## src/rtl/ram_port.sv

```systemverilog
// Load/store access stage: one 8..64-bit CPU request -> 1-2 word txs/txe handshakes on the RAM side.
// Latency is set by the synchronised txe edges plus one response cycle; req_ready is high only in IDLE.
module ram_port #(
    parameter int SYNC_STAGES = 2,
    parameter int TIMEOUT     = 1024
) (
    input  logic        clk,
    input  logic        rst_n,
    input  logic        req_valid,
    output logic        req_ready,
    input  logic        req_we,
    input  logic [1:0]  req_size,
    input  logic        req_signed,
    input  logic [63:0] req_addr,
    input  logic [63:0] req_wdata,
    output logic        rsp_valid,
    output logic [63:0] rsp_rdata,
    output logic        rsp_err,
    output logic        ram_txs,
    input  logic        ram_txe,
    output logic        ram_re,
    output logic        ram_we,
    output logic [63:0] ram_addr,
    output logic [31:0] ram_wd,
    input  logic [31:0] ram_out,
    input  logic        ram_err
);
    localparam int CW = (TIMEOUT > 1) ? $clog2(TIMEOUT) : 1;

    typedef enum logic [2:0] {S_DRAIN, S_IDLE, S_REQ, S_REL, S_RESP} state_t;

    typedef struct packed {
        logic        re;
        logic        we;
        logic [63:0] addr;
        logic [31:0] wd;
    } cmd_t;

    function automatic logic misaligned(input logic [1:0] size, input logic [2:0] a);
        case (size)
            2'd0:    return 1'b0;
            2'd1:    return a[0];
            2'd2:    return |a[1:0];
            default: return |a;
        endcase
    endfunction

    // Phase 1 of a sub-word store writes back the word read in phase 0 with the addressed bytes replaced.
    function automatic cmd_t phase_cmd(input logic we, input logic [1:0] size, input logic [63:0] addr,
                                       input logic [63:0] wdata, input logic ph, input logic [31:0] rword);
        cmd_t        c;
        logic [31:0] m;
        m = rword;
        if (size == 2'd0) m[{addr[1:0], 3'b000} +: 8]  = wdata[7:0];
        else              m[{addr[1], 4'b0000} +: 16]  = wdata[15:0];
        c.addr = {addr[63:2], 2'b00} + ((ph && size == 2'd3) ? 64'd4 : 64'd0);
        c.re   = !we || (!size[1] && !ph);
        c.we   = !c.re;
        c.wd   = '0;
        if (c.we) begin
            if (!size[1]) c.wd = m;
            else if (ph)  c.wd = wdata[63:32];
            else          c.wd = wdata[31:0];
        end
        return c;
    endfunction

    function automatic logic [63:0] load_result(input logic [1:0] size, input logic sgn, input logic [1:0] a,
                                                input logic [31:0] lo, input logic [31:0] hi);
        logic [7:0]  b;
        logic [15:0] h;
        logic [63:0] r;
        b = lo[{a, 3'b000} +: 8];
        h = lo[{a[1], 4'b0000} +: 16];
        case (size)
            2'd0:    r = sgn ? {{56{b[7]}}, b}  : {56'd0, b};
            2'd1:    r = sgn ? {{48{h[15]}}, h} : {48'd0, h};
            2'd2:    r = sgn ? {{32{lo[31]}}, lo} : {32'd0, lo};
            default: r = {hi, lo};
        endcase
        return r;
    endfunction

    // txe sync resets to all-ones so DRAIN cannot leave before a genuine low level has propagated.
    logic [SYNC_STAGES-1:0] txe_sync_q, err_sync_q;
    logic txe_s, err_s;

    always_ff @(posedge clk or negedge rst_n) begin
        if (!rst_n) begin
            txe_sync_q <= '1;
            err_sync_q <= '0;
        end else begin
            txe_sync_q <= {txe_sync_q[SYNC_STAGES-2:0], ram_txe};
            err_sync_q <= {err_sync_q[SYNC_STAGES-2:0], ram_err};
        end
    end
    assign txe_s = txe_sync_q[SYNC_STAGES-1];
    assign err_s = err_sync_q[SYNC_STAGES-1];

    state_t      state_q;
    logic        ph_q, we_q, sgn_q, err_q;
    logic [1:0]  size_q;
    logic [63:0] addr_q, wdata_q;
    logic [31:0] lo_q, hi_q;
    logic [CW-1:0] tmo_q;
    logic        ready_q, txs_q, re_q, wr_q, rvld_q, rerr_q;
    logic [63:0] raddr_q, rdata_q;
    logic [31:0] wd_q;

    cmd_t        cmd_first, cmd_next;
    logic        more, tmo_hit;
    logic [63:0] ld_res;

    assign cmd_first = phase_cmd(req_we, req_size, req_addr, req_wdata, 1'b0, 32'd0);
    assign cmd_next  = phase_cmd(we_q, size_q, addr_q, wdata_q, 1'b1, lo_q);
    assign more      = !ph_q && (size_q == 2'd3 || (we_q && !size_q[1]));
    assign tmo_hit   = (TIMEOUT != 0) && (tmo_q == CW'(TIMEOUT - 1));
    assign ld_res    = load_result(size_q, sgn_q, addr_q[1:0], lo_q, hi_q);

    always_ff @(posedge clk or negedge rst_n) begin
        if (!rst_n) begin
            state_q <= S_DRAIN;
            ph_q    <= 1'b0;  we_q    <= 1'b0;  sgn_q  <= 1'b0;  err_q <= 1'b0;
            size_q  <= '0;    addr_q  <= '0;    wdata_q <= '0;
            lo_q    <= '0;    hi_q    <= '0;    tmo_q  <= '0;
            ready_q <= 1'b0;  txs_q   <= 1'b0;  re_q   <= 1'b0;  wr_q  <= 1'b0;
            raddr_q <= '0;    wd_q    <= '0;
            rvld_q  <= 1'b0;  rerr_q  <= 1'b0;  rdata_q <= '0;
        end else begin
            rvld_q <= 1'b0;
            case (state_q)
                S_DRAIN: if (!txe_s) begin
                    state_q <= S_IDLE;
                    ready_q <= 1'b1;
                end
                S_IDLE: if (req_valid) begin
                    ready_q <= 1'b0;
                    we_q    <= req_we;
                    size_q  <= req_size;
                    sgn_q   <= req_signed;
                    addr_q  <= req_addr;
                    wdata_q <= req_wdata;
                    ph_q    <= 1'b0;
                    err_q   <= 1'b0;
                    lo_q    <= '0;
                    hi_q    <= '0;
                    tmo_q   <= '0;
                    if (misaligned(req_size, req_addr[2:0])) begin
                        state_q <= S_RESP;
                        rvld_q  <= 1'b1;
                        rerr_q  <= 1'b1;
                        rdata_q <= '0;
                    end else begin
                        state_q <= S_REQ;
                        txs_q   <= 1'b1;
                        re_q    <= cmd_first.re;
                        wr_q    <= cmd_first.we;
                        raddr_q <= cmd_first.addr;
                        wd_q    <= cmd_first.wd;
                    end
                end
                S_REQ: if (txe_s || tmo_hit) begin
                    if (txe_s) begin
                        if (ph_q) hi_q <= ram_out;
                        else      lo_q <= ram_out;
                        err_q <= err_q | err_s;
                    end else begin
                        err_q <= 1'b1;
                    end
                    txs_q   <= 1'b0;
                    re_q    <= 1'b0;
                    wr_q    <= 1'b0;
                    tmo_q   <= '0;
                    state_q <= S_REL;
                end else begin
                    tmo_q <= tmo_q + 1'b1;
                end
                S_REL: if (!txe_s) begin
                    tmo_q <= '0;
                    if (more && !err_q) begin
                        ph_q    <= 1'b1;
                        state_q <= S_REQ;
                        txs_q   <= 1'b1;
                        re_q    <= cmd_next.re;
                        wr_q    <= cmd_next.we;
                        raddr_q <= cmd_next.addr;
                        wd_q    <= cmd_next.wd;
                    end else begin
                        state_q <= S_RESP;
                        rvld_q  <= 1'b1;
                        rerr_q  <= err_q;
                        rdata_q <= (err_q || we_q) ? 64'd0 : ld_res;
                    end
                end else if (tmo_hit) begin
                    state_q <= S_RESP;
                    rvld_q  <= 1'b1;
                    rerr_q  <= 1'b1;
                    rdata_q <= '0;
                end else begin
                    tmo_q <= tmo_q + 1'b1;
                end
                S_RESP: begin
                    state_q <= S_IDLE;
                    ready_q <= 1'b1;
                    rerr_q  <= 1'b0;
                    rdata_q <= '0;
                end
                default: state_q <= S_DRAIN;
            endcase
        end
    end

    assign req_ready = ready_q;
    assign rsp_valid = rvld_q;
    assign rsp_rdata = rdata_q;
    assign rsp_err   = rerr_q;
    assign ram_txs   = txs_q;
    assign ram_re    = re_q;
    assign ram_we    = wr_q;
    assign ram_addr  = raddr_q;
    assign ram_wd    = wd_q;
endmodule
```

## config.mk

```make
export PLATFORM = asap7
export DESIGN_NAME = ram_port
export DESIGN_NICKNAME = d
export VERILOG_FILES = /design/src/rtl/ram_port.sv
export SDC_FILE = /design/constraint.sdc
export NUM_CORES = 1
export LEC_CHECK = 0
export BUFFER_PORTS_ARGS = -buffer_cell BUFx4_ASAP7_75t_R
export CORE_MARGIN = 2.5
export CORE_UTILIZATION = 30
export CORNER = TC
export CTS_CLUSTER_DIAMETER = 20
export DETAILED_ROUTE_END_ITERATION = 6
export PLACE_DENSITY = 0.47
export SYNTH_ARGS = -nofsm -noshare
export SYNTH_HDL_FRONTEND = slang
export SYNTH_SLANG_ARGS = --single-unit
```

## constraint.sdc

```tcl
# times in ps, capacitances in fF
create_clock -name clk -period 505 [get_ports clk]
set_clock_uncertainty 15 [all_clocks]
set_input_delay 50.5 -clock clk [delete_from_list [all_inputs] [get_ports clk]]
set_output_delay 50.5 -clock clk [all_outputs]
set_load 5 [all_outputs]
```

[Word-level counts from Yosys, hierarchy flattened]
Cells that the tools add are included.
Storage, ports and cells
  register bits after elaboration: 381
  bits of input ports: 169
  output and inout port bits: 166
Cells by class
  add/subtract/negate cells: 6
  eq/ne operators: 23
  shift operators: 10
  multiplexer cells: 90
  bitwise logic cells: 3
  reductions and logical operators: 35
Operators by type and width (number)
  $mux W64: 13
  $mux W32: 17
  $pmux W64 S3: 2
  $pmux W32 S2: 3
  $pmux W64 S2: 1
  $add A64 B3 Y64: 1
  $and A32 B32 Y32: 2
  $bwmux W32: 2
  $shift A16 B7 Y32 const A: 2
  $shift A8 B7 Y32 const A: 2
  $shiftx A16 B7 Y32: 2
  $shiftx A8 B7 Y32: 2
  $mux W10: 4
  $shiftx A32 B6 Y16: 1
  $shiftx A32 B6 Y8: 1
  $pmux W10 S3: 1
  $mux W1: 29
  $neg A5 Y7: 4
  $mux W3: 8
  $ne A2 B2 Y1 const B: 10
  $reduce_and A5 Y1: 4
  $pmux W1 S3: 6
  $pmux W3 S5: 1
  $add A10 B1 Y10 const B: 1
  other kinds (22): 48

[Logic depth before layout (Yosys ltp)]
Gate-level depths: netlist of the first run.
  word-level depth: 9
  gate-level depth with buffers: 9
  depth with buffers taken out: 6

[Worst setup path after synthesis of the first run]
Ideal clock, no wire load.
  path kind: register -> register
  from: register addr_q[3]
  to: register raddr_q[46], in the netlist ram_addr[46]
  library setup time: 20.6 ps
  data arrival time: 346.6 ps
  required time: 469.4 ps
  path slack: 122.8 ps
  stages on the path, launching flop included: 9
  path buffers: 2
  cell sequence: DFFASRHQNx1 OR5x1 BUFx3 OR4x1 OR2x2 BUFx3 OR4x1 XOR2x2 OA211x2
On the way
  word-level cells in the longest chain between the ends: 4
RTL lines
  start: declaration: line 103  | logic [63:0] addr_q, wdata_q;
  start signal: assignment: line 141  | addr_q <= req_addr;
  $add A64 B3 Y64: line 56  | c.addr = {addr[63:2], 2'b00} + ((ph && size == 2'd3) ? 64'd4 : 64'd0);
  $mux W64: line 180  | if (more && !err_q) begin
  $mux W64: line 178  | S_REL: if (!txe_s) begin
  $pmux W64 S2: line 131  | case (state_q)
  end signal: assignment: line 158  | raddr_q <= cmd_first.addr;
  end signal: assignment: line 186  | raddr_q <= cmd_next.addr;
  end: declaration: line 107  | logic [63:0] raddr_q, rdata_q;
No other way between the ends. The select of a mux whose other input is x is not followed.
A chain may end at the register's enable or synchronous reset.

[Worst setup path after layout of the first run]
  from: register size_q[1]
  to: register rdata_q[37], in the netlist rsp_rdata[37]
On the way
  word-level cells in the longest chain between the ends: 7
  elaborated cells between the ends (all ways): 16
RTL lines
  start: declaration: line 102  | logic [1:0] size_q;
  start signal: assignment: line 139  | size_q <= req_size;
  branches (longest 7 deep; another with $pmux W64 S3)
  end signal: assignment: line 192  | rdata_q <= (err_q || we_q) ? 64'd0 : ld_res;
  end: declaration: line 107
Several ways; the timed one is not identified. The select of a mux whose other input is x is not followed.

==> key figures, run 1 <==
Outcome
  • Status: completed

Synth
  • Part of the Yosys area used for sequential elements: 47.69%
  • Yosys cell types: 35
  • Prevailing post-synth register cell: DFFASRHQNx1
  • Post-synth top area cell: DFFASRHQNx1
  • Yosys top cell area share: 47.69%
  • Mapped cell area: 288.5 sq um
  • Async SR Flop Fraction: 100.0%
  • Syn_area_per_cell: 0.1419 sq um
  • Yosys reg bits: 363
  • Number of synthesis warnings: 1
  • Top cells by area, synth: DFFASRHQNx1 48%, AO21x1 7.8%, INVx1 4.2%
  • Syn Inst Count: 2,034

Clocking
  • CTS buffer count: 23
  • Reg clk slew, reported paths: 17 ps
  • CTS root buffer: BUFx8
  • Setup repair bufs after CTS: 0
  • Max Root-Sink Buffers: 3
  • CTS H-tree lvls: 1
  • CTS Hold Bufs: 426
  • Clock Latency Late Sink: 101 ps
  • Clk sinks: 363
  • # resized after CTS: 0
  • CTS tree: built

Worst setup path
  • Slowest cell on crit path: DFFASRHQNx1
  • CP max stage delay: 61 ps
  • Crit-path max FO: 66
  • CP Launch Type: flop
  • CP Capture Type: flop
  • R2R depth: 7
  • Setup CP Type: flop to flop
  • Worst Path Arrival: 508 ps
  • Req. time, crit path: 559 ps
  • Cell Chain, Critical Path: BUFx3 > NAND2x1 > OA211x2 > NOR2x1 > OA33x2 > BUFx6f > OAI22x1

Die
  • Core area: 952.4 sq um
  • Site row count: 114
  • Die area: 0.001297 sq mm
  • Die height: 36.01 microns
  • Die width: 36.01 microns
  • Initial Util: 30.30%
  • IO Count: 335

Routing
  • Wire per inst: 2.886 microns
  • M3 WL post-DR: 4.665 mm
  • Vias per cell: 7.173
  • DR iter-0 viols: 670
  • Initial DRT Pass Iterations: 5
  • Residual DRC: 0
  • M2 wire length: 3.778 mm
  • WL M4: 918 microns
  • Via count: 24,240
  • Final wirelength: 9.753 mm
  • Antenna Nets Post-Route: 0

Final layout
  • Sequential cell area: 137.6 sq um
  • Antenna cells: 0
  • Share of cells above drive strength 1: 37.04%
  • Area delta synth->final: 32.01%
  • Footprint of the multi-input gates: 127.3 sq um
  • Fill cell count: 5,122
  • Nets: 3,247

Hold path
  • Hold crit path type: input port to async pin

Timing
  • Pins Over Slew Limit: 0
  • Final hold violation count: 0
  • Slew HR: 4.961%
  • RSZ-0062 raised after global routing: false
  • Final worst-path cycle share: 89.92%
  • Fmax: 2.202 GHz
  • Final Critical Period: 454.1 ps
  • Setup TNS: 0 ps
  • Setup-failing EPs final: 0
  • Measured slew at the worst slew-check pin: 304.1 ps

Power
  • Max rail drop VDD: 0.004390 V
  • Power Density: 12,130 mW/mm^2
  • Total power: 0.004620 W
  • Lkg Pwr: 280.8 nW

GRT
  • All-Layer GR Usage: 8.593%
  • Vias in the first global route: 21,640
  • Largest net degree at the start of global routing: 105
  • First-pass GRT wire length: 13.98 mm
  • Gr ovfl total: 0

Placement
  • Detail Placement HPWL: 7.086 mm
  • Gpl congestion: 0.5838
  • Port buffer count: 332

Run
  • Max_cap viols: 0
==> through the flow <==
stage / setup slack [ps] / instances / util, % / hold slack [ps] / area, sq um
6_report: 50.92 / 3380 / 39.99 / 3.314 / 380.9
5_1_grt: 49.30 / 3380 / 39.99 / 0.1546 / 380.9
4_1_cts: 62.81 / 3371 / 39.92 / 0.01621 / 380.2
3_5_place_dp: 76.43 / 2904 / 35.67 / 31.91 / 339.7
3_3_place_gp: 75.14 / 2904 / 35.67 / 32.51 / 339.7
2_1_floorplan: 122.8 / 2397 / - / 8.832 / 304.4
==> final timing paths <==
kind                                               from                         to  slack (ps)
min in group clk                           req_wdata[6]     wdata_q[6]$_DFFE_PN0P_           5
worst min-delay path                              rst_n    wdata_q[49]$_DFFE_PN0P_           3
worst max register to register    size_q[1]$_DFFE_PN0P_  rsp_rdata[37]$_DFFE_PN0P_          51
worst max-delay path              size_q[1]$_DFFE_PN0P_  rsp_rdata[37]$_DFFE_PN0P_          51
max in group asynchronous                         rst_n       lo_q[25]$_DFFE_PN0P_         288
worst min register to register  err_sync_q[0]$_DFF_PN0_    err_sync_q[1]$_DFF_PN0_          31
==> worst max-delay path, delay by kind of cell, from the launching register on <==
kind                   cells  cell delay (ps)
AO/OA/AOI/OAI              3              128
buffers and inverters      2               90
flip-flops                 1               61
AND/OR/NAND/NOR            2               50
==> state kept, by name (all words and copies together) (netlist names), 2 cells and up <==
register    cells
tmo_q          10
rsp_rdata      64
state_q         3
lo_q           32
err_sync_q      2
hi_q           32
ram_addr       62
size_q          2
wdata_q        48
txe_sync_q      2
ram_wd         32
addr_q         64
==> logic make-up (layout without fill, tap and decap cells) <==
| logic type | after synthesis | after routing | synth area share, % |
|---|---|---|---|
| and+or+nand+nor | 524 | 524 | 16.26 |
| AOI/OAI and AO/OA | 688 | 688 | 26.46 |
| buffers and inverters | 432 | 1129 | 8.166 |
| DFF | 363 | 363 | 47.69 |
| xor gates and xnor gates | 25 | 25 | 1.390 |
| other | 2 | 365 | 0.03032 |
==> cell type report <==
cell class                      instances  area share (%)
Clock buffer                           33           2.293
Clock inverter                          8          0.1991
Inverter                              280           3.219
Multi-Input combinational cell       1237           33.42
Sequential cell                       363           36.13
Tap cell                              286           2.190
Tie cell                              365           4.192
Timing Repair Buffer                  808           18.36
==> Yosys cell counts, types with 33 or more instances <==
cell and n:
NAND2x1 103, OAI22x1 49, AO21x1 258, AND3x1 103, OAI21x1 41, DFFASRHQNx1 363
BUFx2 144, OA21x2 114, NOR2x1 136, AOI21x1 33, INVx1 280, AO221x1 74
OR3x1 67, AND2x2 39, OR4x1 44, OA211x2 77
==> cells in the final DEF (no fill, tap or decap), types with 49 or more instances in the layout <==
cell,synthesis,final
AO21x1,258,257
INVx1,280,279
OAI22x1,49,49
TIEHIx1,1,363
AND3x1,103,103
OR3x1,67,67
OA211x2,77,77
BUFx4,0,331
BUFx2,144,436
NAND2x1,103,103
OA21x2,114,114
AO221x1,74,74
DFFASRHQNx1,363,363
NOR2x1,136,136
==> where the power goes <==
| group | internal [W] | leakage (nW) | total [W] | switching, W |
|---|---|---|---|---|
| clock | 0.000370 | 14.4 | 0.000700 | 0.000330 |
| sequential | 0.00118 | 59.4 | 0.00148 | 0.000301 |
| combinational | 0.00113 | 207 | 0.00244 | 0.00131 |
==> per-layer routing <==
| layer | track usage [%] | up-vias | part of all wire (%) |
|---|---|---|---|
| M1 | - | 8697 | - |
| M2 | 19.38 | 13940 | 39 |
| M3 | 17.32 | 1369 | 48 |
| M4 | 3.033 | 234 | 9.4 |
| M5 | 2.143 | 0 | 4.0 |
| M6 | 0 | 0 | 0 |
| M7 | 0 | - | 0 |
No activity file was read; power rests on OpenSTA's default activity.
==> inputs of run 2 (changes only) <==
ABC_AREA = 1   (was not set)
CAP_MARGIN = 0   (was not set)
clock period = 520 ps   (was 505 ps; I/O delays follow)
==> run 2 against run 1 <==
- sequential power about the same
- maximum frequency rose by 0.37%
- non-clock buffer count rose by 42
- synthesized area grew 17%
- design area grew 14%
- clock-buffer cell count rose by 3
- sequential share of layout area decreased by 4.4 points
- synthesized cell count grew 23%
- global-route usage up 0.092 points
- wire length up 13%
- via count grew 12%
- largest cell class is now multi-input gates
- highest routed layer unchanged
==> key figures, run 2 <==
Placement
  • Gpl congestion: 0.5819
  • Port buffer count: 332
  • Detail Placement HPWL: 8.345 mm
  • Placed Instances: 3,391
  • Pre-CTS WS: 120.7 ps

Synth
  • Top-count cell post-synth: DFFASRHQNx1
  • Synth cell count leaders: 363 x DFFASRHQNx1, 297 x OAI21x1, 293 x INVx1, 285 x NOR2x1, 257 x AO21x1
  • Number of synthesis warnings: 1
  • Post-synth top area cell: DFFASRHQNx1
  • Syn Inst Count: 2,498
  • Prevailing post-synth register cell: DFFASRHQNx1
  • Yosys reg bits: 363
  • Yosys cell types: 39
  • Top cells by area, synth: DFFASRHQNx1 41%, OAI21x1 10%, NOR2x1 7.4%
  • Part of the Yosys area used for sequential elements: 40.72%
  • Syn_area_per_cell: 0.1353 sq um
  • Yosys top cell area share: 40.72%
  • Async SR Flop Fraction: 100.0%
  • Mapped cell area: 337.9 sq um

Final layout
  • Area delta synth->final: 28.37%
  • Nets: 3,749
  • Most frequent cells in the layout: 472 x BUFx2, 363 x DFFASRHQNx1, 363 x TIEHIx1
  • Layout Cells excl Fill: 3,904
  • Fill cell count: 5,742
  • Share of cells above drive strength 1: 32.37%
  • Sequential cell area: 137.6 sq um
  • Antenna cells: 0
  • Core Util, Final: 39.01%
  • Footprint of the multi-input gates: 173.8 sq um
  • Most common cell after layout, fill and taps aside: BUFx2

Timing
  • Final hold violation count: 0
  • Measured slew at the worst slew-check pin: 300.4 ps
  • Pins Over Slew Limit: 0
  • Setup-failing EPs final: 0
  • Slew HR: 6.128%
  • Final Critical Period: 452.4 ps
  • Fmax: 2.210 GHz
  • Final worst-path cycle share: 87.00%
  • Setup TNS: 0 ps
  • Setup ws final: 67.60 ps
  • RSZ-0062 raised after global routing: false

Routing
  • Wire per inst: 2.835 microns
  • Final wirelength: 11.07 mm
  • Via count: 27,200
  • M3 WL post-DR: 4.953 mm
  • Initial DRT Pass Iterations: 4
  • Vias per cell: 6.966
  • Residual DRC: 0
  • M2 wire length: 4.775 mm
  • DR iter-0 viols: 447
  • WL M4: 886 microns
  • Antenna Nets Post-Route: 0

Worst setup path
  • Worst flop-to-flop path endpoint: addr_q[61]$_DFFE_PN0P_
  • CP Capture Type: flop
  • Reg2Reg Launch Point: state_q[2]$_DFFE_PN0P_
  • Setup CP Type: flop to flop
  • R2R depth: 9
  • Req. time, crit path: 592 ps
  • Crit-path max FO: 105
  • R2R setup slack: 68 ps
  • CP Launch Type: flop
  • Worst Path Arrival: 524 ps

GRT
  • First-pass GRT wire length: 15.94 mm
  • Gr ovfl total: 0
  • Vias in the first global route: 24,720
  • Largest net degree at the start of global routing: 184
  • All-Layer GR Usage: 8.685%

Die
  • Core area: 0.001112 sq mm
  • IO Count: 335
  • Die width: 38.56 microns
  • Die area: 0.001487 sq mm
  • Site row count: 123
  • Initial Util: 30.39%
  • Die height: 38.56 microns

Power
  • Lkg Pwr: 325.0 nW
  • Power Density: 10,790 mW/mm^2
  • Max rail drop VDD: 0.004871 V

Clocking
  • Clock Latency Late Sink: 99 ps
  • Reg clk slew, reported paths: 18 ps
  • Setup repair bufs after CTS: 0
  • Clk sinks: 363
  • CTS tree: built
  • Max Root-Sink Buffers: 3
  • CTS root buffer: BUFx8
  • CTS buffer count: 23
  • CTS H-tree lvls: 1

Outcome
  • Status: completed

Hold path
  • Worst hold path startpoint: req_addr[25]
  • Hold crit path type: input port to flop
  • Hold depth: 5
  • Hold worst-path end: ram_addr[25]$_DFFE_PN0P_

Run
  • Max_cap viols: 0
==> run 2: changes by cell type in the layout (fill, tap and decap cells not counted), moves of 55 or more <==
cell	change
OAI21x1	+256
NOR2x1	+149
AOI21x1	+129
AND2x2	+114
NAND2x1	+109
OA211x2	-76
OA21x2	-76
NAND3x1	+73
AO221x1	-72
AND3x1	-56
OR3x1	-55
==> run 2: worst max-delay path: stages (launching register included) <==
cell         delay, ps
DFFASRHQNx1         76
INVx3               23
NOR2x2              19
AND3x1              39
BUFx24              37
BUFx24              39
BUFx3               75
NOR2x1              20
AO21x1              24
BUFx2               19
==> run 2: worst max-delay path by stage <==
stage | cells past startpoint | to | from | slack (ps)
global route | 9 | addr_q[61]$_DFFE_PN0P_ | state_q[2]$_DFFE_PN0P_ | 37
finish | 9 | addr_q[61]$_DFFE_PN0P_ | state_q[2]$_DFFE_PN0P_ | 68
detailed placement | 7 | addr_q[36]$_DFFE_PN0P_ | state_q[2]$_DFFE_PN0P_ | 121
global placement | 9 | rsp_rdata[35]$_DFFE_PN0P_ | addr_q[1]$_DFFE_PN0P_ | 134
floorplan | 10 | rsp_rdata[32]$_DFFE_PN0P_ | state_q[2]$_DFFE_PN0P_ | 174
CTS | 8 | addr_q[37]$_DFFE_PN0P_ | state_q[2]$_DFFE_PN0P_ | 96
==> run 2: repair_timing <==
item,in CTS,in global routing
endpoints found under the hold margin,380,1
setup endpoints to repair,0,0
hold buffers,470,1
==> run 2: cell type report <==
type	instances	area share, %
clock buffer	36	2.111
clock inverter	5	0.1109
inverter	299	3.059
multi-input combinational	1678	40.07
sequential	363	31.72
tap	308	2.070
tie	365	3.680
timing repair buffer	850	17.18
==> run 2: through the flow <==
stage / power (W) / cell area, sq um / hold slack, ps
2_1_floorplan: 0.003293 / 353.8 / 10.33
3_3_place_gp: 0.003809 / 389.3 / 34.30
3_5_place_dp: 0.003823 / 389.3 / 35.62
4_1_cts: 0.004697 / 433.3 / 0.1421
5_1_grt: 0.004862 / 433.8 / 0.2877
6_report: 0.004680 / 433.8 / 6.079
==> run 2: where the power goes <==
| group | leakage [nW] | internal (W) | total, W | switching, W |
|---|---|---|---|---|
| clock network | 14.6 | 0.000371 | 0.000686 | 0.000316 |
| registers | 58.7 | 0.00113 | 0.00148 | 0.000349 |
| logic | 252 | 0.00106 | 0.00251 | 0.00145 |
==> run 2: cells by family (layout without fill, tap and decap cells) <==
| family | after synthesis | in the layout | synth area share (%) |
|---|---|---|---|
| buffers and inverters | 455 | 1190 | 7.823 |
| AOI/OAI and AO/OA | 810 | 810 | 25.97 |
| and+or+nand+nor | 857 | 857 | 24.94 |
| DFF | 363 | 363 | 40.72 |
| other | 2 | 365 | 0.02589 |
| xor gates and xnor gates | 11 | 11 | 0.5221 |
==> run 2: routing by layer <==
layer	track usage, %	part of all wire (%)
M2	21.74	43
M3	16.35	45
M4	2.239	8.0
M5	2.172	4.1
M6	0	0
M7	0	0
==> inputs of run 3 (changes only) <==
CORE_UTILIZATION = 40   (was 30)
HOLD_SLACK_MARGIN = 8.0   (was not set)
PLACE_DENSITY = 0.58   (was 0.47)
==> run 3 against run 2 <==
- the run now ends with max-slew violations unresolved
- design area increased by 0.49%
- setup slack improved by 16 ps
- final cell count increased by 0.36%
- critical path depth shrank 1
- wire length shrank 7.5%
- clock power shrank 2%
- maximum frequency up 3.6%
==> key figures, run 3 (synthesis gave the netlist of run 2 again) <==
Clocking
  • Max Root-Sink Buffers: 3
  • CTS tree: built
  • CTS H-tree lvls: 1
  • Clock Latency Late Sink: 103 ps
  • Reg clk slew, reported paths: 17 ps
  • CTS root buffer: BUFx8
  • Clk sinks: 363
  • CTS buffer count: 23

Die
  • Core area: 829.9 sq um
  • IO Count: 335
  • Die width: 34.06 microns
  • Site row count: 106
  • Die area: 0.001160 sq mm
  • Initial Util: 40.72%
  • Die height: 34.06 microns

Outcome
  • Failing checks: max-slew violations
  • Status: finished with violations

Placement
  • Port buffer count: 332
  • Detail Placement HPWL: 7.652 mm
  • Placed instance area: 387.6 sq um
  • Gpl congestion: 0.5934

Final layout
  • Nets: 3,804
  • Area delta synth->final: 29.01%
  • Post-Layout Inst Area: 435.9 sq um
  • Antenna cells: 0
  • Share of cells above drive strength 1: 33.41%
  • Most frequent cells in the layout: 529 x BUFx2, 363 x DFFASRHQNx1, 363 x TIEHIx1
  • Most common cell after layout, fill and taps aside: BUFx2

Routing
  • DR iter-0 viols: 552
  • Vias per cell: 6.987
  • Residual DRC: 0
  • Via count: 27,380
  • Wire per inst: 2.613 microns
  • Antenna Nets Post-Route: 0
  • Final wirelength: 10.24 mm
  • Initial DRT Pass Iterations: 4

Timing
  • Setup-failing EPs final: 0
  • Slew HR: -1.306%
  • Final worst-path cycle share: 84.00%
  • Pins Over Slew Limit: 47
  • Final hold violation count: 0
  • Fmax: 2.289 GHz
  • Final Critical Period: 436.8 ps
  • Setup TNS: 0 ps
  • RSZ-0062 raised after global routing: false
  • Measured slew at the worst slew-check pin: 324.2 ps

Run
  • Max_cap viols: 0

Worst setup path
  • Cell Chain, Critical Path: INVx1 > NOR2x1 > NOR2x1 > INVx1 > AO221x1 > AOI22x1 > BUFx2 > AOI21x1
  • CP bufs+invs: 3
  • Crit-path max FO: 11
  • Setup CP Type: flop to flop
  • Slowest cell on crit path: DFFASRHQNx1
  • CP max stage delay: 88 ps
  • Worst Path Arrival: 494 ps
  • CP Capture Type: flop
  • CP Launch Type: flop
  • Crit path max-delay family: simple AND/OR/NAND/NOR gates
  • Req. time, crit path: 577 ps

Hold path
  • Hold crit path type: input port to flop

GRT
  • Largest net degree at the start of global routing: 107
  • Vias in the first global route: 24,880
  • Gr ovfl total: 0
  • First-pass GRT wire length: 15.02 mm
  • All-Layer GR Usage: 10.27%

Power
  • Lkg Pwr: 326.7 nW
  • Power Density: 10,690 mW/mm^2
  • Max rail drop VDD: 0.005505 V
[run 3: cell types whose count changed in the layout (fill, tap and decap cells not counted)]
cell,delta
INVx3,-2
INVx5,+2
BUFx2,+57
BUFx6f,+2
CKINVDCx5p33,+2
INVx4,+3
BUFx10,-3
BUFx24,-2
BUFx3,+1
INVx6,-1
BUFx8,-3
[run 3: worst register-to-register path, stage by stage (launching register included)]
cell and delay, ps:
DFFASRHQNx1 88, INVx1 36, NOR2x1 58, NOR2x1 78, INVx1 43, AO221x1 38, AOI22x1 12, BUFx2 25
AOI21x1 11
[run 3: path summary, 6_finish.rpt]
check	startpoint	cells after the start	to	slack (ps)
max	size_q[0]$_DFFE_PN0P_	8	ram_wd[22]$_DFFE_PN0P_	83
min	req_wdata[0]	5	ram_wd[0]$_DFFE_PN0P_	12
max reg2reg	size_q[0]$_DFFE_PN0P_	8	ram_wd[22]$_DFFE_PN0P_	83
min reg2reg	txe_sync_q[0]$_DFF_PN1_	1	txe_sync_q[1]$_DFF_PN1_	30
max in group asynchronous	rst_n	6	wdata_q[12]$_DFFE_PN0P_	345
min in group asynchronous	rst_n	5	rsp_rdata[45]$_DFFE_PN0P_	17
[run 3: through the flow]
stage | setup WS (ps) | util, % | instances | power [W] | hold WS (ps)
floorplan | 173.5 | - | 2861 | 0.003293 | 10.33
global placement | 107.3 | 46.70 | 3349 | 0.003766 | 32.47
detailed placement | 100.2 | 46.70 | 3349 | 0.003782 | 32.51
CTS | 92.86 | 52.46 | 3911 | 0.004658 | 8.074
global route | 62.63 | 52.53 | 3918 | 0.004823 | 8.319
finish | 83.18 | 52.53 | 3918 | 0.004661 | 11.70
[run 3: area by class of cell]
class | instances | area, sq um
Fill cell | 4499 | 394.0
Tie cell | 365 | 15.97
Inverter | 299 | 13.27
Multi-Input combinational cell | 1678 | 173.8
Clock buffer | 33 | 8.500
Tap cell | 266 | 7.757
Timing Repair Buffer | 905 | 77.70
Clock inverter | 9 | 1.327
Sequential cell | 363 | 137.6
[run 3: report_power, final]
group	total, W	switching, W	internal [W]
sequential	0.00147	0.000338	0.00113
combinational	0.00252	0.00145	0.00107
clock	0.000669	0.000318	0.000350
total	0.00466	0.00211	0.00255
[run 3: layer usage]
metal | GRT usage (%) | up-vias | routed length (microns)
M1 | - | 10010 | -
M5 | 2.173 | 0 | 396
M7 | 0 | - | 0
M4 | 3.048 | 246 | 1071
M6 | 0 | 0 | 0
M3 | 20.03 | 1711 | 4786
M2 | 24.89 | 15410 | 3984
[run 3: repair_timing]
action | CTS | global route
hold buffers | 520 | 7
endpoints found under the hold margin | 376 | 7
setup buffers | 0 | 0
